[src/rtl/encoder_turn_tracker_if.sv]
// Encoder turn tracker bundle: angle samples in, multi-turn
// position/velocity and status out.
interface encoder_turn_tracker_if #(
    parameter int ENC_W  = 19,
    parameter int TURN_W = 13
);
    logic [ENC_W-1:0]        enc_val;
    logic                    enc_valid;
    logic                    zero_req;
    logic [TURN_W+ENC_W-1:0] pos;
    logic [ENC_W-1:0]        vel;
    logic                    pos_valid;
    logic                    locked;
    logic                    glitch;
    logic                    fault;

    modport master (
        output enc_val, enc_valid, zero_req,
        input  pos, vel, pos_valid, locked, glitch, fault
    );

    modport slave (
        input  enc_val, enc_valid, zero_req,
        output pos, vel, pos_valid, locked, glitch, fault
    );
endinterface

[src/rtl/encoder_turn_tracker.sv]
// Multi-turn extension of a single-turn absolute encoder with glitch
// rejection and fault latch. Optional VEL_AVG_EN: 4-sample velocity average.
module encoder_turn_tracker #(
    parameter int ENC_W    = 19,
    parameter int TURN_W   = 13,
    parameter int MAX_STEP = 4096,
    parameter int MAX_REJ  = 3
) (
    input  logic                 sck,
    input  logic                 rst_n,
    encoder_turn_tracker_if.slave bus
);
    localparam int POS_W = TURN_W + ENC_W;
    localparam int REJ_W = $clog2(MAX_REJ + 1);
    localparam logic [ENC_W-1:0] STEP_LIM = ENC_W'(MAX_STEP);
    localparam logic [REJ_W-1:0] REJ_LIM  = REJ_W'(MAX_REJ);

    typedef enum logic [1:0] {
        S_IDLE,
        S_TRACK,
        S_FAULT
    } state_t;

    state_t              r_state, w_state_nxt;
    logic [ENC_W-1:0]    r_prev, w_prev_nxt;
    logic [TURN_W-1:0]   r_turns, w_turns_nxt;
    logic [POS_W-1:0]    r_pos, w_pos_nxt;
    logic [ENC_W-1:0]    r_vel, w_vel_nxt;
    logic [REJ_W-1:0]    r_rej, w_rej_nxt;
    logic                r_pos_valid, w_pos_valid_nxt;
    logic                r_locked, w_locked_nxt;
    logic                r_glitch, w_glitch_nxt;
    logic                r_fault, w_fault_nxt;

    logic [ENC_W-1:0]    w_delta;
    logic [ENC_W-1:0]    w_abs;
    logic [ENC_W-1:0]    w_vel_acc;
    logic                w_accept;
    logic                w_fwd;
    logic                w_rev;

    // Shortest signed distance from previous angle, and wrap direction.
    assign w_delta  = bus.enc_val - r_prev;
    assign w_abs    = w_delta[ENC_W-1] ? -w_delta : w_delta;
    assign w_accept = (w_abs <= STEP_LIM);
    assign w_fwd    = (bus.enc_val < r_prev) && !w_delta[ENC_W-1];
    assign w_rev    = (bus.enc_val > r_prev) && w_delta[ENC_W-1];

`ifdef VEL_AVG_EN
    logic [ENC_W-1:0]        r_hist0, r_hist1, r_hist2;
    logic signed [ENC_W+1:0] w_sum;

    assign w_sum = {{2{w_delta[ENC_W-1]}}, w_delta}
                 + {{2{r_hist0[ENC_W-1]}}, r_hist0}
                 + {{2{r_hist1[ENC_W-1]}}, r_hist1}
                 + {{2{r_hist2[ENC_W-1]}}, r_hist2};
    assign w_vel_acc = ENC_W'(w_sum >>> 2);

    // Delta history: empty on every (re)acquisition, shifts on accept.
    always_ff @(posedge sck) begin
        if (!rst_n || bus.zero_req || r_state == S_IDLE) begin
            r_hist0 <= '0;
            r_hist1 <= '0;
            r_hist2 <= '0;
        end else if (r_state == S_TRACK && bus.enc_valid && w_accept) begin
            r_hist2 <= r_hist1;
            r_hist1 <= r_hist0;
            r_hist0 <= w_delta;
        end
    end
`else
    assign w_vel_acc = w_delta;
`endif

    // State register.
    always_ff @(posedge sck) begin
        if (!rst_n) r_state <= S_IDLE;
        else        r_state <= w_state_nxt;
    end

    // Next state and next registered outputs; zero_req beats enc_valid.
    always_comb begin
        w_state_nxt     = r_state;
        w_prev_nxt      = r_prev;
        w_turns_nxt     = r_turns;
        w_pos_nxt       = r_pos;
        w_vel_nxt       = r_vel;
        w_rej_nxt       = r_rej;
        w_pos_valid_nxt = 1'b0;
        w_glitch_nxt    = 1'b0;
        w_locked_nxt    = r_locked;
        w_fault_nxt     = r_fault;
        if (bus.zero_req) begin
            w_state_nxt  = S_IDLE;
            w_turns_nxt  = '0;
            w_rej_nxt    = '0;
            w_fault_nxt  = 1'b0;
            w_locked_nxt = 1'b0;
        end else if (bus.enc_valid) begin
            unique case (r_state)
                S_IDLE: begin
                    w_prev_nxt      = bus.enc_val;
                    w_turns_nxt     = '0;
                    w_rej_nxt       = '0;
                    w_pos_nxt       = {{TURN_W{1'b0}}, bus.enc_val};
                    w_vel_nxt       = '0;
                    w_pos_valid_nxt = 1'b1;
                    w_locked_nxt    = 1'b1;
                    w_state_nxt     = S_TRACK;
                end
                S_TRACK: begin
                    if (w_accept) begin
                        if (w_fwd)      w_turns_nxt = r_turns + TURN_W'(1);
                        else if (w_rev) w_turns_nxt = r_turns - TURN_W'(1);
                        w_prev_nxt      = bus.enc_val;
                        w_pos_nxt       = {w_turns_nxt, bus.enc_val};
                        w_vel_nxt       = w_vel_acc;
                        w_pos_valid_nxt = 1'b1;
                        w_rej_nxt       = '0;
                    end else begin
                        w_glitch_nxt = 1'b1;
                        w_rej_nxt    = r_rej + REJ_W'(1);
                        if (w_rej_nxt == REJ_LIM) begin
                            w_state_nxt  = S_FAULT;
                            w_fault_nxt  = 1'b1;
                            w_locked_nxt = 1'b0;
                        end
                    end
                end
                S_FAULT: begin
                end
                default: begin
                end
            endcase
        end
    end

    // Datapath and status registers.
    always_ff @(posedge sck) begin
        if (!rst_n) begin
            r_prev      <= '0;
            r_turns     <= '0;
            r_pos       <= '0;
            r_vel       <= '0;
            r_rej       <= '0;
            r_pos_valid <= 1'b0;
            r_glitch    <= 1'b0;
            r_locked    <= 1'b0;
            r_fault     <= 1'b0;
        end else begin
            r_prev      <= w_prev_nxt;
            r_turns     <= w_turns_nxt;
            r_pos       <= w_pos_nxt;
            r_vel       <= w_vel_nxt;
            r_rej       <= w_rej_nxt;
            r_pos_valid <= w_pos_valid_nxt;
            r_glitch    <= w_glitch_nxt;
            r_locked    <= w_locked_nxt;
            r_fault     <= w_fault_nxt;
        end
    end

    assign bus.pos       = r_pos;
    assign bus.vel       = r_vel;
    assign bus.pos_valid = r_pos_valid;
    assign bus.glitch    = r_glitch;
    assign bus.locked    = r_locked;
    assign bus.fault     = r_fault;
endmodule

[src/flat_wrapper.sv]
// flat-port wrapper written by rule: the top's interface ports become plain ports
module encoder_turn_tracker_flat 
#(
    parameter int ENC_W    = 19,
    parameter int TURN_W   = 13,
    parameter int MAX_STEP = 4096,
    parameter int MAX_REJ  = 3
)
  (sck, rst_n, bus_enc_val, bus_enc_valid, bus_zero_req, bus_pos, bus_vel, bus_pos_valid, bus_locked, bus_glitch, bus_fault);
  encoder_turn_tracker_if #(.ENC_W(ENC_W), .TURN_W(TURN_W)) bus_i ();
  input  logic sck;
  input  logic rst_n;
  input wire logic [$bits(bus_i.enc_val)-1:0] bus_enc_val;
  input wire logic [$bits(bus_i.enc_valid)-1:0] bus_enc_valid;
  input wire logic [$bits(bus_i.zero_req)-1:0] bus_zero_req;
  output wire logic [$bits(bus_i.pos)-1:0] bus_pos;
  output wire logic [$bits(bus_i.vel)-1:0] bus_vel;
  output wire logic [$bits(bus_i.pos_valid)-1:0] bus_pos_valid;
  output wire logic [$bits(bus_i.locked)-1:0] bus_locked;
  output wire logic [$bits(bus_i.glitch)-1:0] bus_glitch;
  output wire logic [$bits(bus_i.fault)-1:0] bus_fault;
  assign bus_i.enc_val = bus_enc_val;
  assign bus_i.enc_valid = bus_enc_valid;
  assign bus_i.zero_req = bus_zero_req;
  assign bus_pos = bus_i.pos;
  assign bus_vel = bus_i.vel;
  assign bus_pos_valid = bus_i.pos_valid;
  assign bus_locked = bus_i.locked;
  assign bus_glitch = bus_i.glitch;
  assign bus_fault = bus_i.fault;
  encoder_turn_tracker #(.ENC_W(ENC_W), .TURN_W(TURN_W), .MAX_STEP(MAX_STEP), .MAX_REJ(MAX_REJ)) u_core (.sck(sck), .rst_n(rst_n), .bus(bus_i));
endmodule
[config.mk]
export PLATFORM = ihp-sg13g2
export DESIGN_NAME = encoder_turn_tracker_flat
export DESIGN_NICKNAME = d
export VERILOG_FILES = /design/src/rtl/encoder_turn_tracker_if.sv /design/src/rtl/encoder_turn_tracker.sv /design/src/flat_wrapper.sv
export SDC_FILE = /design/constraint.sdc
export NUM_CORES = 1
export LEC_CHECK = 0
export BUFFER_PORTS_ARGS = -buffer_cell sg13g2_buf_2
export CAP_MARGIN = 10
export CORE_ASPECT_RATIO = 0.75
export CORE_MARGIN = 20
export CORE_UTILIZATION = 30
export DETAILED_ROUTE_END_ITERATION = 8
export HOLD_SLACK_MARGIN = 0.06
export SLEW_MARGIN = 10
export SYNTH_ARGS = -nofsm -noshare
export SYNTH_HDL_FRONTEND = slang
export SYNTH_SLANG_ARGS = --single-unit
[constraint.sdc]
create_clock -name sck -period 3.95 [get_ports sck]
set_input_delay 0.5925 -clock sck [delete_from_list [all_inputs] [get_ports sck]]
set_output_delay 0.5925 -clock sck [all_outputs]
set_load 0.05 [all_outputs]
[ihp-sg13g2_excerpts/config.mk]
# Some lines of ihp-sg13g2/config.mk
# The design's config.mk overrides what is set with ?=.
export DONT_USE_CELLS += \
sg13g2_lgcp_1 \
sg13g2_sighold \
sg13g2_slgcp_1 \
sg13g2_dfrbp_2
export CORE_MARGIN ?= 17.5
export PLACE_DENSITY ?= 0.65
export MIN_ROUTING_LAYER    ?= Metal2
export MAX_ROUTING_LAYER    ?= Metal5
[ihp-sg13g2_excerpts/tech.lef]
# Some lines of ihp-sg13g2/lef/sg13g2_tech.lef
LAYER Metal2
  TYPE ROUTING ;
  DIRECTION VERTICAL ;
  PITCH 0.48 ;
  WIDTH 0.20 ;
END Metal2
LAYER Metal3
  TYPE ROUTING ;
  DIRECTION HORIZONTAL ;
  PITCH 0.42 ;
  WIDTH 0.20 ;
END Metal3
LAYER Metal4
  TYPE ROUTING ;
  DIRECTION VERTICAL ;
  PITCH 0.48 ;
  WIDTH 0.20 ;
END Metal4
LAYER Metal5
  TYPE ROUTING ;
  DIRECTION HORIZONTAL ;
  PITCH 0.42 ;
  WIDTH 0.20 ;
END Metal5
# Some lines of ihp-sg13g2/lef/sg13g2_stdcell.lef
SITE CoreSite
  CLASS CORE ;
  SIZE 0.48 BY 3.78 ;
END CoreSite
[ihp-sg13g2_excerpts/setRC.tcl]
# Some lines of ihp-sg13g2/setRC.tcl
# Resistance in kohm and capacitance in pF, per um of wire. Final timing uses extracted values instead.
set_layer_rc -layer Metal2 -resistance 2.53519E-03 -capacitance 1.69121E-04
set_layer_rc -layer Metal3 -resistance 1.54329E-03 -capacitance 1.82832E-04
set_layer_rc -layer Metal4 -resistance 6.31424E-04 -capacitance 1.66454E-04
set_layer_rc -layer Metal5 -resistance 6.84051E-04 -capacitance 8.57431E-05
set_wire_rc -signal -resistance 2.07259E-03 -capacitance 1.73072E-04
set_wire_rc -clock -resistance 2.48603E-03 -capacitance 1.44812E-04
[ihp-sg13g2_excerpts/cells.lib]
/* Excerpt of the cell library that the flow read, with its values unchanged. It holds, for a
   selection of cell families, the type with the most total area after synthesis (run 1). It also
   covers part of the worst setup path after synthesis (run 1). Delay tables are given for some arcs
   of that path. Where several tables fit an arc's edges, the slowest sets its delay; tables that
   set no delay on this path are left out. Everything else is left out. */
/* ihp-sg13g2/lib/sg13g2_stdcell_typ_1p20V_25C.lib */
library (sg13g2_stdcell_typ_1p20V_25C) {
  delay_model : table_lookup;
  capacitive_load_unit (1,pf);
  leakage_power_unit : "1pW";
  time_unit : "1ns";
  voltage_unit : "1V";
  nom_temperature : 25;
  nom_voltage : 1.2;
  operating_conditions (sg13g2_stdcell_typ_1p20V_25C) {
    process : 1;
    temperature : 25;
    voltage : 1.2;
  }
  lu_table_template (TIMING_DELAY_7x7ds1) {
    variable_1 : input_net_transition;
    variable_2 : total_output_net_capacitance;
  }
  cell (sg13g2_a21oi_1) {
    area : 9.072;
    cell_leakage_power : 114.477;
    pin (Y) {
      direction : "output";
      function : "!((A1*A2)+B1)";
    }
    pin (A1) {
      direction : "input";
      capacitance : 0.00301392;
    }
    pin (A2) {
      direction : "input";
      capacitance : 0.00304949;
    }
    pin (B1) {
      direction : "input";
      capacitance : 0.00287829;
    }
  }
  cell (sg13g2_buf_1) {
    area : 7.2576;
    cell_leakage_power : 110.317;
    pin (X) {
      direction : "output";
      function : "A";
    }
    pin (A) {
      direction : "input";
      capacitance : 0.00226339;
    }
  }
  cell (sg13g2_dfrbpq_1) {
    area : 48.9888;
    cell_leakage_power : 510.516;
    pin (Q) {
      direction : "output";
      function : "IQ";
    }
    pin (CLK) {
      direction : "input";
      capacitance : 0.00276968;
    }
    pin (D) {
      direction : "input";
      capacitance : 0.00141962;
    }
    pin (RESET_B) {
      direction : "input";
      capacitance : 0.00508666;
    }
    ff (IQ,IQN) {
      clear : "RESET_B'";
      clocked_on : "CLK";
      next_state : "D";
    }
  }
  cell (sg13g2_mux2_1) {
    area : 18.144;
    pin (X) {
      direction : "output";
      function : "(!S*A0)+(S*A1)";
      timing () {
        related_pin : "S";
        timing_sense : negative_unate;
        timing_type : combinational;
        when : "(A0 * !A1)";
        cell_fall (TIMING_DELAY_7x7ds1) {
          index_1 ("0.0186, 0.0966, 0.174, 0.3294, 0.6408, 1.263, 2.5074");
          index_2 ("0.001, 0.0234, 0.039, 0.0648, 0.108, 0.18, 0.3");
          values ( \
            "0.138607, 0.204684, 0.240811, 0.299048, 0.395457, 0.555442, 0.821987", \
            "0.171992, 0.237997, 0.274246, 0.332492, 0.428918, 0.58914, 0.855724", \
            "0.193266, 0.259153, 0.295551, 0.353757, 0.450214, 0.610351, 0.876965", \
            "0.223782, 0.289763, 0.326061, 0.384371, 0.480781, 0.640974, 0.90745", \
            "0.268417, 0.334422, 0.370815, 0.429111, 0.525507, 0.685743, 0.952196", \
            "0.330238, 0.396961, 0.433315, 0.491585, 0.588106, 0.748273, 1.01484", \
            "0.412935, 0.481315, 0.517845, 0.576458, 0.672935, 0.833431, 1.0999" \
          );
        }
      }
    }
    pin (A0) {
      direction : "input";
      capacitance : 0.00278055;
    }
    pin (A1) {
      direction : "input";
      capacitance : 0.00288461;
    }
    pin (S) {
      direction : "input";
      capacitance : 0.00505031;
    }
  }
  cell (sg13g2_nand2b_1) {
    area : 9.072;
    pin (Y) {
      direction : "output";
      function : "!(!A_N*B)";
      timing () {
        related_pin : "B";
        timing_sense : negative_unate;
        timing_type : combinational;
        cell_fall (TIMING_DELAY_7x7ds1) {
          index_1 ("0.0186, 0.0966, 0.174, 0.3294, 0.6408, 1.263, 2.5074");
          index_2 ("0.001, 0.0234, 0.039, 0.0648, 0.108, 0.18, 0.3");
          values ( \
            "0.0378554, 0.132506, 0.196462, 0.302053, 0.478916, 0.773413, 1.26427", \
            "0.0611691, 0.167966, 0.232847, 0.338875, 0.515902, 0.81089, 1.30158", \
            "0.0754259, 0.198831, 0.266945, 0.37446, 0.551809, 0.846785, 1.33795", \
            "0.0940075, 0.24977, 0.326231, 0.441276, 0.622631, 0.918241, 1.40941", \
            "0.118875, 0.329258, 0.423382, 0.556032, 0.754215, 1.0608, 1.55492", \
            "0.15409, 0.447406, 0.570418, 0.737968, 0.97323, 1.31611, 1.83709", \
            "0.205912, 0.609021, 0.783527, 1.00924, 1.31097, 1.72908, 2.32408" \
          );
        }
      }
    }
    pin (A_N) {
      direction : "input";
      capacitance : 0.00224218;
    }
    pin (B) {
      direction : "input";
      capacitance : 0.00302537;
    }
  }
  cell (sg13g2_o21ai_1) {
    area : 9.072;
    cell_leakage_power : 126.64;
    pin (Y) {
      direction : "output";
      function : "!((A1+A2)*B1)";
    }
    pin (A1) {
      direction : "input";
      capacitance : 0.00337155;
    }
    pin (A2) {
      direction : "input";
      capacitance : 0.0033406;
    }
    pin (B1) {
      direction : "input";
      capacitance : 0.00320963;
    }
  }
  cell (sg13g2_or4_1) {
    area : 14.5152;
    cell_leakage_power : 124.109;
    pin (X) {
      direction : "output";
      function : "(A+B+C+D)";
    }
    pin (A) {
      direction : "input";
      capacitance : 0.00258785;
    }
    pin (B) {
      direction : "input";
      capacitance : 0.00249715;
    }
    pin (C) {
      direction : "input";
      capacitance : 0.00246439;
    }
    pin (D) {
      direction : "input";
      capacitance : 0.00238229;
    }
  }
}
Cells and area after synthesis (run 1), for the excerpt's cell types
{"cell_type": "dfrbpq_1", "count": 71, "area_um2": 3478.2}
{"cell_type": "o21ai_1", "count": 90, "area_um2": 816.5}
{"cell_type": "a21oi_1", "count": 79, "area_um2": 716.7}
{"cell_type": "or4_1", "count": 27, "area_um2": 391.9}
{"cell_type": "buf_1", "count": 49, "area_um2": 355.6}
{"cell_type": "nand2b_1", "count": 24, "area_um2": 217.7}
{"cell_type": "mux2_1", "count": 5, "area_um2": 90.7}
{"cell_type": "other types (25)", "count": 373, "area_um2": 3864.1}
{"cell_type": "all cells", "count": 718, "area_um2": 9931.4}

Cell delays on the worst setup path before layout (run 1)
OpenSTA, ideal clock, no wires.
{"block": "synth_path_start", "kind": "input port to flip-flop", "input_arrival_ns": 0.5925}
{"cell_type": "nand2b_1", "arc": "B->Y", "edges": "rise->fall", "input_transition_ns": 0.0000, "load_cap_pF": 0.0060, "arc_delay_ns": 0.0530, "t_out_ns": 0.6455}
{"cell_type": "a221oi_1", "arc": "B1->Y", "edges": "fall->rise", "input_transition_ns": 0.0544, "load_cap_pF": 0.0118, "arc_delay_ns": 0.2052, "t_out_ns": 0.8506}
{"cell_type": "o21ai_1", "arc": "A2->Y", "edges": "rise->fall", "input_transition_ns": 0.2150, "load_cap_pF": 0.0022, "arc_delay_ns": 0.0864, "t_out_ns": 0.9371}
{"cell_type": "buf_1", "arc": "A->X", "edges": "fall->fall", "input_transition_ns": 0.0489, "load_cap_pF": 0.0170, "arc_delay_ns": 0.1053, "t_out_ns": 1.0424}
{"cell_type": "a21o_1", "arc": "A1->X", "edges": "fall->fall", "input_transition_ns": 0.0616, "load_cap_pF": 0.0036, "arc_delay_ns": 0.1158, "t_out_ns": 1.1581}
{"cell_type": "buf_4", "arc": "A->X", "edges": "fall->fall", "input_transition_ns": 0.0299, "load_cap_pF": 0.0168, "arc_delay_ns": 0.0789, "t_out_ns": 1.2370}
{"cell_type": "and4_1", "arc": "D->X", "edges": "fall->fall", "input_transition_ns": 0.0283, "load_cap_pF": 0.0057, "arc_delay_ns": 0.0931, "t_out_ns": 1.3301}
{"cell_type": "nor4_2", "arc": "B->Y", "edges": "fall->rise", "input_transition_ns": 0.0325, "load_cap_pF": 0.0266, "arc_delay_ns": 0.2644, "t_out_ns": 1.5945}
{"cell_type": "mux2_1", "arc": "S->X", "edges": "rise->fall", "input_transition_ns": 0.2802, "load_cap_pF": 0.0084, "arc_delay_ns": 0.2360, "t_out_ns": 1.8304}
{"cell_type": "buf_8", "arc": "A->X", "edges": "fall->fall", "input_transition_ns": 0.0510, "load_cap_pF": 0.0334, "arc_delay_ns": 0.0900, "t_out_ns": 1.9204}
{"cell_type": "nor4_2", "arc": "B->Y", "edges": "fall->rise", "input_transition_ns": 0.0290, "load_cap_pF": 0.0211, "arc_delay_ns": 0.2303, "t_out_ns": 2.1507}
{"cell_type": "a22oi_1", "arc": "A1->Y", "edges": "rise->fall", "input_transition_ns": 0.2384, "load_cap_pF": 0.0022, "arc_delay_ns": 0.1158, "t_out_ns": 2.2665}
{"cell_type": "buf_1", "arc": "A->X", "edges": "fall->fall", "input_transition_ns": 0.0776, "load_cap_pF": 0.0184, "arc_delay_ns": 0.1213, "t_out_ns": 2.3878}
{"cell_type": "or3_1", "arc": "C->X", "edges": "fall->fall", "input_transition_ns": 0.0661, "load_cap_pF": 0.0030, "arc_delay_ns": 0.1366, "t_out_ns": 2.5245}
{"cell_type": "a221oi_1", "arc": "B2->Y", "edges": "fall->rise", "input_transition_ns": 0.0345, "load_cap_pF": 0.0023, "arc_delay_ns": 0.1246, "t_out_ns": 2.6490}
{"cell_type": "nand2b_1", "arc": "A_N->Y", "edges": "rise->rise", "input_transition_ns": 0.0992, "load_cap_pF": 0.0014, "arc_delay_ns": 0.0874, "t_out_ns": 2.7364}
{"block": "synth_path_end", "t_arrival_ns": 2.7364, "t_required_ns": 3.8285, "slack_ns": 1.0921}

==> results of run 1 <==
cell families (layout without fill, tap and decap cells):
group | Yosys count | after routing | synth area share
XOR/XNOR | 37 | 37 | 0.0541
AND/OR/NAND/NOR | 296 | 296 | 0.297
flip-flops | 71 | 71 | 0.350
multiplexers | 5 | 5 | 0.00913
other | 1 | 71 | 0.000731
AO/OA/AOI/OAI | 213 | 213 | 0.210
buffers and inverters | 95 | 184 | 0.0784
placed cells by master (no fill, tap or decap), types with 16 or more instances in the layout:
cell type,count
sg13g2_a21oi_1,79
sg13g2_a22oi_1,16
sg13g2_and2_1,20
sg13g2_buf_1,53
sg13g2_buf_16,16
sg13g2_buf_2,79
sg13g2_dfrbpq_1,71
sg13g2_inv_1,35
sg13g2_nand2_1,36
sg13g2_nand2b_1,24
sg13g2_nand3_1,16
sg13g2_nand3b_1,26
sg13g2_nor2_1,44
sg13g2_nor2b_1,24
sg13g2_nor3_1,25
sg13g2_o21ai_1,90
sg13g2_or4_1,27
sg13g2_tiehi,71
sg13g2_xnor2_1,20
sg13g2_xor2_1,17
power by group through the flow:
| stage | Sequential [uW] | Clock [uW] | Combinational [uW] |
|---|---|---|---|
| 4_1_cts | 1000 | 904 | 277 |
| 5_1_grt | 1000 | 940 | 307 |
| 2_1_floorplan | 1030 | 0 | 194 |
| 6_report | 1000 | 887 | 281 |
| 3_3_place_gp | 1010 | 0 | 273 |
| 3_5_place_dp | 1010 | 0 | 276 |
area by class of cell:
| class | instances | area [sq um] |
|---|---|---|
| Clock buffer | 17 | 749 |
| Timing Repair Buffer | 132 | 1100 |
| Fill cell | 2091 | 20000 |
| Inverter | 26 | 142 |
| Clock inverter | 9 | 49.0 |
| Multi-Input combinational cell | 551 | 5670 |
| Sequential cell | 71 | 3480 |
| Tie cell | 71 | 515 |
per-stage QoR:
| step | worst slack [ps] | util | cells |
|---|---|---|---|
| 6_report | 628 | 0.369 | 877 |
| 5_1_grt | 389 | 0.369 | 877 |
| 4_1_cts | 721 | 0.369 | 877 |
| 3_5_place_dp | 415 | 0.344 | 851 |
| 3_3_place_gp | 544 | 0.344 | 851 |
| 2_1_floorplan | 1090 | - | 788 |
metal layers:
metal,share of wire,vias up,GRT usage
Metal5,0,-,0
Metal4,0.024,0,0.00150
Metal3,0.52,102,0.116
Metal2,0.46,2509,0.133
Metal1,-,2851,-
critical path: stages:
cell and delay, ps:
sg13g2_buf_2 80, sg13g2_nand2b_1 70, sg13g2_a221oi_1 290, sg13g2_o21ai_1 270, sg13g2_a21o_1 230, sg13g2_and4_1 140
sg13g2_nor4_2 330, sg13g2_a21o_1 230, sg13g2_nand2b_1 90, sg13g2_a221oi_1 110, sg13g2_a221oi_1 210, sg13g2_buf_2 150
sg13g2_buf_2 130, sg13g2_buf_1 180, sg13g2_buf_1 210, sg13g2_o21ai_1 90, sg13g2_a21oi_1 80
worst max path at each step:
stage | end | cells past startpoint
after detailed placement | u_core.bus.pos[28]$_SDFFE_PN0P_ | 17
after floorplan | u_core.bus.pos[31]$_SDFFE_PN0P_ | 16
after CTS | u_core.bus.pos[28]$_SDFFE_PN0P_ | 17
after global routing | u_core.bus.pos[28]$_SDFFE_PN0P_ | 17
final | u_core.bus.pos[27]$_SDFFE_PN0P_ | 17
after global placement | u_core.bus.pos[0]$_SDFFE_PN0P_ | 17
flip-flops by register name, summed over array words and instances, names as in the netlist:
signal                cells
u_core.bus.fault          1
u_core.bus.pos_valid      1
u_core.bus.glitch         1
u_core.r_rej              2
u_core.bus.pos           32
u_core.r_state            2
u_core.r_turns           13
u_core.bus.vel           19
==> results.toml, run 1 <==
[run_status]
status = "finished, violations left"
failed_checks = "max-fanout violations"

[sta]
totalNegativeSetupSlack_ps = 0
report.final.slew_viol_count = 0
final_period_minus_worst_setup_slack_ps = 3320
max_slew.worst_pin.slew_ps = 461
drv_fanout = 1
rel_slew_slack = 0.816
timing.final.setup_violations = 0
report.final.hold_viol_count = 0
timing.fmax_mhz = 301
timing.clock.skew_ps = 6.01
grt_setup_unrepaired = "no"
final_min_period_over_clock_period = 0.841
fin_hold_ws_ps = 292

[worst_setup_path]
endpoint_kind = "flip-flop"
worst_r2r_path_depth = 16
cp.arrival_ps = 3490
worstSetupStartpoint = "bus_enc_val[1]"
setup.worst_path.start_class = "input pin"
critical_path_peak_fanout = 8
worst_r2r_startpoint = "u_core.bus.pos[0]$_SDFFE_PN0P_"
r2r_setup_slack_ps = 750
cp_data_required_time_ps = 4120
timing.rr.end = "u_core.bus.pos[27]$_SDFFE_PN0P_"
crit_type = "input pin to flip-flop"

[floorplanning]
die-width_um = 250
die_y_um = 198
coreArea_sq_um = 31700
core.rowCount = 40
design.portCount = 78
die_area_sq_um = 49400
num_tap_cells = 0
start_util = 0.313

[route]
wl_metal2_um = 10700
viasPerCell = 6.23
vias = 5462
wl_um = 23200
drt.antenna.violating_nets = 0
metal4RoutedLength_um = 553
firstDrtPassIters = 4
dr_wl_metal3_um = 11900
routedWlPerCell_um = 26.4
dr_iter_0_viols = 258
drt_drc_violations_left = 0

[power_and_ir_drop]
power_density_nw_per_um2 = 185
p_int_uw = 1700
vdd_drop_max_mv = 4.11
share_seq_of_total_power = 0.462
fraction_of_power_spent_switching_nets = 0.215
power.static_leakage_uw = 1.30
clock_power_share = 0.408
design_power_total_uw = 2170
switchingPower_uw = 467
power.combinational.fraction = 0.129

[global_route]
grt-ovfl-total = 0
total_global_routing_track_utilization = 0.0623
grt_max_degree = 17
grt_pass1_vias = 5580
antenna_violations_before_repair = 0
grt_first_pass_wirelength_um = 35700

[min_path]
hold_start = "u_core.bus.pos[23]$_SDFFE_PN0P_"
hold_path_depth = 2
min_path_type = "flip-flop to flip-flop"
worst_hold_path.endpoint = "u_core.bus.pos[23]$_SDFFE_PN0P_"

[clock_network]
clock_tree.root_cell = "sg13g2_buf_8"
cts.hold.buffers_added = 0
cts_tree = "built"
cts_htree_levels = 4
clock_transition_at_the_registers_of_the_reported_paths_ps = 30
numClockSinks = 71
cts-root-to-sink-buffers = 2
cts_setup_buffers = 0
cts_repair_resize_count = 0
clk_latency_ps = 300
number_of_buffers_inserted_during_clock_tree_synthesis = 17

[place]
placement.io_buffers = 77
dp_hpwl_um = 18400
gp_routability_congestion = 0.526
detailed_place.area_sq_um = 10900

[synthesis]
ys_types = 32
post_synth_inst_count = 718
top_flip_flop_cell_by_instance_count_after_synthesis = "sg13g2_dfrbpq_1"
synth_common_cells = "sg13g2_o21ai_1, sg13g2_a21oi_1, sg13g2_dfrbpq_1, sg13g2_buf_1, sg13g2_nor2_1"
synth_area_leaders = "sg13g2_dfrbpq_1, sg13g2_o21ai_1, sg13g2_a21oi_1"
post-synth-top-area-fraction = 0.350
yosysWarnings = 1
synth_area_per_inst_sq_um = 13.8
most_frequent_cell_after_synthesis = "sg13g2_o21ai_1"
mappedNetlistArea_sq_um = 9930
synth_area_leader_cell = "sg13g2_dfrbpq_1"
synth-seq-cells = 71
ys_seq_area_frac = 0.350

[flow_run]
max_cap_violations = 0

[final_layout]
design.final.nets = 893
insertedDiodeCount = 0
layout.cell_area.non_filler_sq_um = 11700
area.growth.synth_to_final_pct = 17.8
drive_gt1_frac = 0.114
(Power assumes the default switching activity.)
==> run 2: changes to the inputs <==
==> constraint.sdc (replaced) <==
create_clock -name sck -period 3.3 [get_ports sck]
set_input_delay 0.495 -clock sck [delete_from_list [all_inputs] [get_ports sck]]
set_output_delay 0.495 -clock sck [all_outputs]
set_load 0.05 [all_outputs]
==> results.toml, run 2 (synthesis gave the netlist of run 1 again) <==
[run_status]
status = "finished, violations left"
failed_checks = "max-fanout violations"

[worst_setup_path]
cp_data_required_time_ps = 3460
setup.worst_path.start_class = "input pin"
cp.arrival_ps = 3120
worst_r2r_path_depth = 16
critical_path_peak_fanout = 8
timing.rr.end = "u_core.bus.pos[6]$_SDFFE_PN0P_"
endpoint_kind = "flip-flop"
worst_r2r_startpoint = "u_core.bus.pos[8]$_SDFFE_PN0P_"
r2r_setup_slack_ps = 400
crit_type = "input pin to flip-flop"

[clock_network]
cts-root-to-sink-buffers = 2
cts_htree_levels = 4
cts.hold.buffers_added = 0
clk_latency_ps = 300
numClockSinks = 71
clock_transition_at_the_registers_of_the_reported_paths_ps = 30
cts_setup_buffers = 0
number_of_buffers_inserted_during_clock_tree_synthesis = 17
cts_repair_resize_count = 0
cts_tree = "built"
clock_tree.root_cell = "sg13g2_buf_8"

[floorplanning]
coreArea_sq_um = 31700
num_tap_cells = 0
start_util = 0.313
core.rowCount = 40
design.portCount = 78
die-width_um = 250
die_y_um = 198
die_area_sq_um = 49400

[place]
dp_hpwl_um = 18600
placement.io_buffers = 77
place.detailed.instances = 863
gp_routability_congestion = 0.523

[power_and_ir_drop]
design_power_total_uw = 2600
vdd_drop_max_mv = 2.15
power.combinational.fraction = 0.131
share_seq_of_total_power = 0.462
power.static_leakage_uw = 1.29
switchingPower_uw = 556
power_density_nw_per_um2 = 220
p_int_uw = 2040
clock_power_share = 0.407
fraction_of_power_spent_switching_nets = 0.214

[route]
vias = 5445
routedWlPerCell_um = 26.1
wl_um = 23200
firstDrtPassIters = 4
viasPerCell = 6.12
drt.antenna.violating_nets = 0
drt_drc_violations_left = 0
dr_iter_0_viols = 264

[final_layout]
design.final.nets = 905
drive_gt1_frac = 0.114
postLayoutCoreUtil = 0.372
flip_flop_count_of_the_largest_register_all_copies_and_words_added = 32
final_common_cell = "sg13g2_o21ai_1"
area.growth.synth_to_final_pct = 18.8
insertedDiodeCount = 0
post_layout_nonfiller_instances = 889
most-common-layout-cells = "sg13g2_o21ai_1, sg13g2_a21oi_1, sg13g2_buf_2, sg13g2_dfrbpq_1, sg13g2_tiehi"

[sta]
totalNegativeSetupSlack_ps = 0
grt_setup_unrepaired = "no"
drv_fanout = 1
timing.clock.skew_ps = 15.7
report.final.slew_viol_count = 0
final_min_period_over_clock_period = 0.896
report.final.hold_viol_count = 0
rel_slew_slack = 0.843
final_period_minus_worst_setup_slack_ps = 2960
timing.final.setup_violations = 0
max_slew.worst_pin.slew_ps = 393
timing.fmax_mhz = 338

[min_path]
hold_start = "u_core.bus.fault$_SDFFE_PP0P_"
worst_hold_path.endpoint = "u_core.bus.fault$_SDFFE_PP0P_"
min_path_type = "flip-flop to flip-flop"
hold_path_depth = 2

[global_route]
grt_first_pass_wirelength_um = 36400
antenna_violations_before_repair = 0
total_global_routing_track_utilization = 0.0627
grt-ovfl-total = 0
grt_max_degree = 17
grt_pass1_vias = 5708

[flow_run]
max_cap_violations = 0
[run 2: critical path, stage by stage]
cell and delay (ps):
sg13g2_buf_2 100, sg13g2_xor2_1 190, sg13g2_nor4_2 280, sg13g2_nand2_1 130, sg13g2_a21oi_1 160, sg13g2_nor3_1 100
sg13g2_nor4_2 170, sg13g2_buf_1 190, sg13g2_mux2_1 210, sg13g2_nand4_1 60, sg13g2_a221oi_1 70, sg13g2_a221oi_1 250
sg13g2_buf_1 200, sg13g2_buf_1 170, sg13g2_buf_1 190, sg13g2_o21ai_1 90, sg13g2_a21oi_1 80
[run 2: stage by stage]
step	setup slack [ps]	instance area, sq um	hold slack [ps]
global route	29.9	11800	320
global placement	103	11000	285
finish	343	11800	296
floorplan	540	10400	289
CTS	361	11800	304
detailed placement	64.1	11000	293
[run 2: metal layers]
layer | track usage | vias up | wire, um | part of all wire
Metal3 | 0.119 | 93 | 12100 | 0.52
Metal2 | 0.132 | 2480 | 10500 | 0.45
Metal1 | - | 2870 | - | -
Metal5 | 0 | - | 76 | 0.0033
Metal4 | 0.000707 | 2 | 574 | 0.025
[run 2: worst max path at each step]
stage,startpoint,end,depth (start not counted)
6_report,bus_enc_val[8],u_core.bus.pos[6]$_SDFFE_PN0P_,17
5_1_grt,bus_enc_val[7],u_core.bus.pos[7]$_SDFFE_PN0P_,16
4_1_cts,bus_enc_val[7],u_core.bus.pos[6]$_SDFFE_PN0P_,16
3_5_place_dp,bus_enc_val[7],u_core.bus.pos[6]$_SDFFE_PN0P_,16
3_3_place_gp,bus_enc_val[1],u_core.bus.pos[6]$_SDFFE_PN0P_,17
2_1_floorplan,bus_enc_val[1],u_core.bus.pos[31]$_SDFFE_PN0P_,16
[run 2: final cells by class]
cell class	count	area, sq um
clock buffer	17	749
fill	2097	19900
timing repair buffer	144	1200
inverter	26	142
sequential	71	3480
tie	71	515
clock inverter	9	49.0
multi-input combinational	551	5670
[run 2: power groups by stage]
| stage | clock, uW | combinational [uW] | sequential [uW] |
|---|---|---|---|
| after detailed placement | 0 | 334 | 1210 |
| after floorplan | 0 | 233 | 1230 |
| final | 1060 | 340 | 1200 |
| after CTS | 1080 | 337 | 1200 |
| after global routing | 1120 | 375 | 1200 |
| after global placement | 0 | 332 | 1210 |
==> run 3: changes to the inputs <==
--- a/config.mk
+++ b/config.mk
@@ -12,6 +12,7 @@
 export CORE_UTILIZATION = 30
 export DETAILED_ROUTE_END_ITERATION = 8
 export HOLD_SLACK_MARGIN = 0.06
+export REMOVE_ABC_BUFFERS = 1
 export SLEW_MARGIN = 10
 export SYNTH_ARGS = -nofsm -noshare
 export SYNTH_HDL_FRONTEND = slang
==> results.toml, run 3 (synthesis gave the netlist of run 1 again) <==
[global_route]
grt_pass1_vias = 5685
grt-ovfl-total = 0
antenna_violations_before_repair = 0
total_global_routing_track_utilization = 0.0606
grt_max_degree = 17
grt_first_pass_wirelength_um = 35000

[final_layout]
most-common-layout-cells = "sg13g2_o21ai_1, sg13g2_buf_2, sg13g2_a21oi_1, sg13g2_dfrbpq_1, sg13g2_tiehi"
post_layout_nonfiller_instances = 891
fillers = 2102
postLayoutCoreUtil = 0.374
insertedDiodeCount = 0
drive_gt1_frac = 0.122
area.growth.synth_to_final_pct = 19.3
flip_flop_count_of_the_largest_register_all_copies_and_words_added = 32
final_common_cell = "sg13g2_o21ai_1"
design.final.nets = 907

[run_status]
failed_checks = "max-fanout violations"
status = "finished, violations left"

[floorplanning]
die_area_sq_um = 49400
start_util = 0.313
coreArea_sq_um = 31700
num_tap_cells = 0
core.rowCount = 40
die_y_um = 198
die-width_um = 250
design.portCount = 78

[sta]
max_slew.worst_pin.slew_ps = 452
timing.final.setup_violations = 0
rel_slew_slack = 0.820
final_period_minus_worst_setup_slack_ps = 3000
drv_fanout = 1
timing.clock.skew_ps = 8.67
grt_setup_unrepaired = "no"
totalNegativeSetupSlack_ps = 0
timing.fmax_mhz = 333
final_min_period_over_clock_period = 0.910
report.final.hold_viol_count = 0
fin_hold_ws_ps = 301
report.final.slew_viol_count = 0

[worst_setup_path]
critPathMostFrequentCell = "sg13g2_buf_2"
crit_type = "input pin to flip-flop"
crit_path_cell_trace = "buf_2, nor2b_1, or2_1, a221oi_1, o21ai_1, o21ai_1, a22oi_1, nor3_1, nor3_1, or3_1, a221oi_1, buf_2, buf_8, buf_2, buf_1, nand3b_1, a21oi_1"
cp_data_required_time_ps = 3470
critical_path_peak_fanout = 8
endpoint_kind = "flip-flop"
cp.arrival_ps = 3180
critPathMaxStageDelay_ps = 310
cpMaxStageDelayCell = "sg13g2_a221oi_1"
setup.worst_path.start_class = "input pin"

[power_and_ir_drop]
power_density_nw_per_um2 = 219
vdd_drop_max_mv = 3.32
power.static_leakage_uw = 1.28

[clock_network]
cts.hold.buffers_added = 0
cts_htree_levels = 4
number_of_buffers_inserted_during_clock_tree_synthesis = 17
cts_setup_buffers = 0
cts-root-to-sink-buffers = 2
cts_tree = "built"
clk_latency_ps = 300
cts_repair_resize_count = 0
clock_tree.root_cell = "sg13g2_buf_8"
clock_transition_at_the_registers_of_the_reported_paths_ps = 30
numClockSinks = 71

[route]
viasPerCell = 6.13
wl_um = 22200
vias = 5464
drt.antenna.violating_nets = 0
routedWlPerCell_um = 24.9
drt_drc_violations_left = 0
firstDrtPassIters = 4
dr_iter_0_viols = 215

[place]
gp_routability_congestion = 0.501
placement.io_buffers = 77
place.detailed.instances = 865
dp_hpwl_um = 17700

[min_path]
min_path_type = "flip-flop to flip-flop"

[flow_run]
max_cap_violations = 0
==> run 3: cell types whose count changed in the layout (fill, tap and decap cells not counted) <==
cell and change:
sg13g2_buf_1 -6, sg13g2_buf_2 +5, sg13g2_buf_4 +2, sg13g2_buf_8 +1
==> run 3: layer usage <==
metal	wire, um	global-route usage	up-vias
Metal5	57	0	-
Metal4	463	0.00106	4
Metal3	11000	0.112	75
Metal2	10600	0.131	2513
Metal1	-	-	2872
==> run 3: path summary, 6_finish.rpt <==
path	endpoint	startpoint	cells past startpoint	slack [ps]
worst max-delay path	u_core.bus.pos[14]$_SDFFE_PN0P_	bus_enc_val[7]	17	300
worst min-delay path	u_core.bus.vel[14]$_SDFFE_PN0P_	u_core.bus.vel[14]$_SDFFE_PN0P_	2	300
worst max register to register	u_core.bus.pos[14]$_SDFFE_PN0P_	u_core.bus.pos[0]$_SDFFE_PN0P_	18	300
worst min register to register	u_core.bus.vel[14]$_SDFFE_PN0P_	u_core.bus.vel[14]$_SDFFE_PN0P_	2	300
==> run 3: critical path, delay by kind of cell <==
kind / cells / cell delay (ps)
buffers and inverters: 5 / 620
AND/OR/NAND/NOR: 6 / 810
AO/OA/AOI/OAI: 6 / 1250
==> run 3: final cells by class <==
type                            instances  area (sq um)  area share
Sequential cell                        71          3480       0.293
Clock buffer                           17           749      0.0632
Timing Repair Buffer                  146          1250       0.105
Tie cell                               71           515      0.0435
Clock inverter                          9          49.0     0.00413
Multi-Input combinational cell        551          5670       0.478
Inverter                               26           142      0.0119
==> run 3: per-stage QoR <==
step / cell area [sq um] / power [uW] / setup WS (ps)
final: 11900 / 2590 / 298
after global routing: 11900 / 2700 / 40.5
after CTS: 11900 / 2620 / 324
after detailed placement: 11100 / 1550 / 81.8
after global placement: 11000 / 1540 / 142
after floorplan: 9800 / 1450 / -2610
==> run 3: where the power goes <==
group          switching, uW  total (uW)  internal, uW
registers               12.8        1200          1190
clock network            319        1050           733
logic                    217         341           123
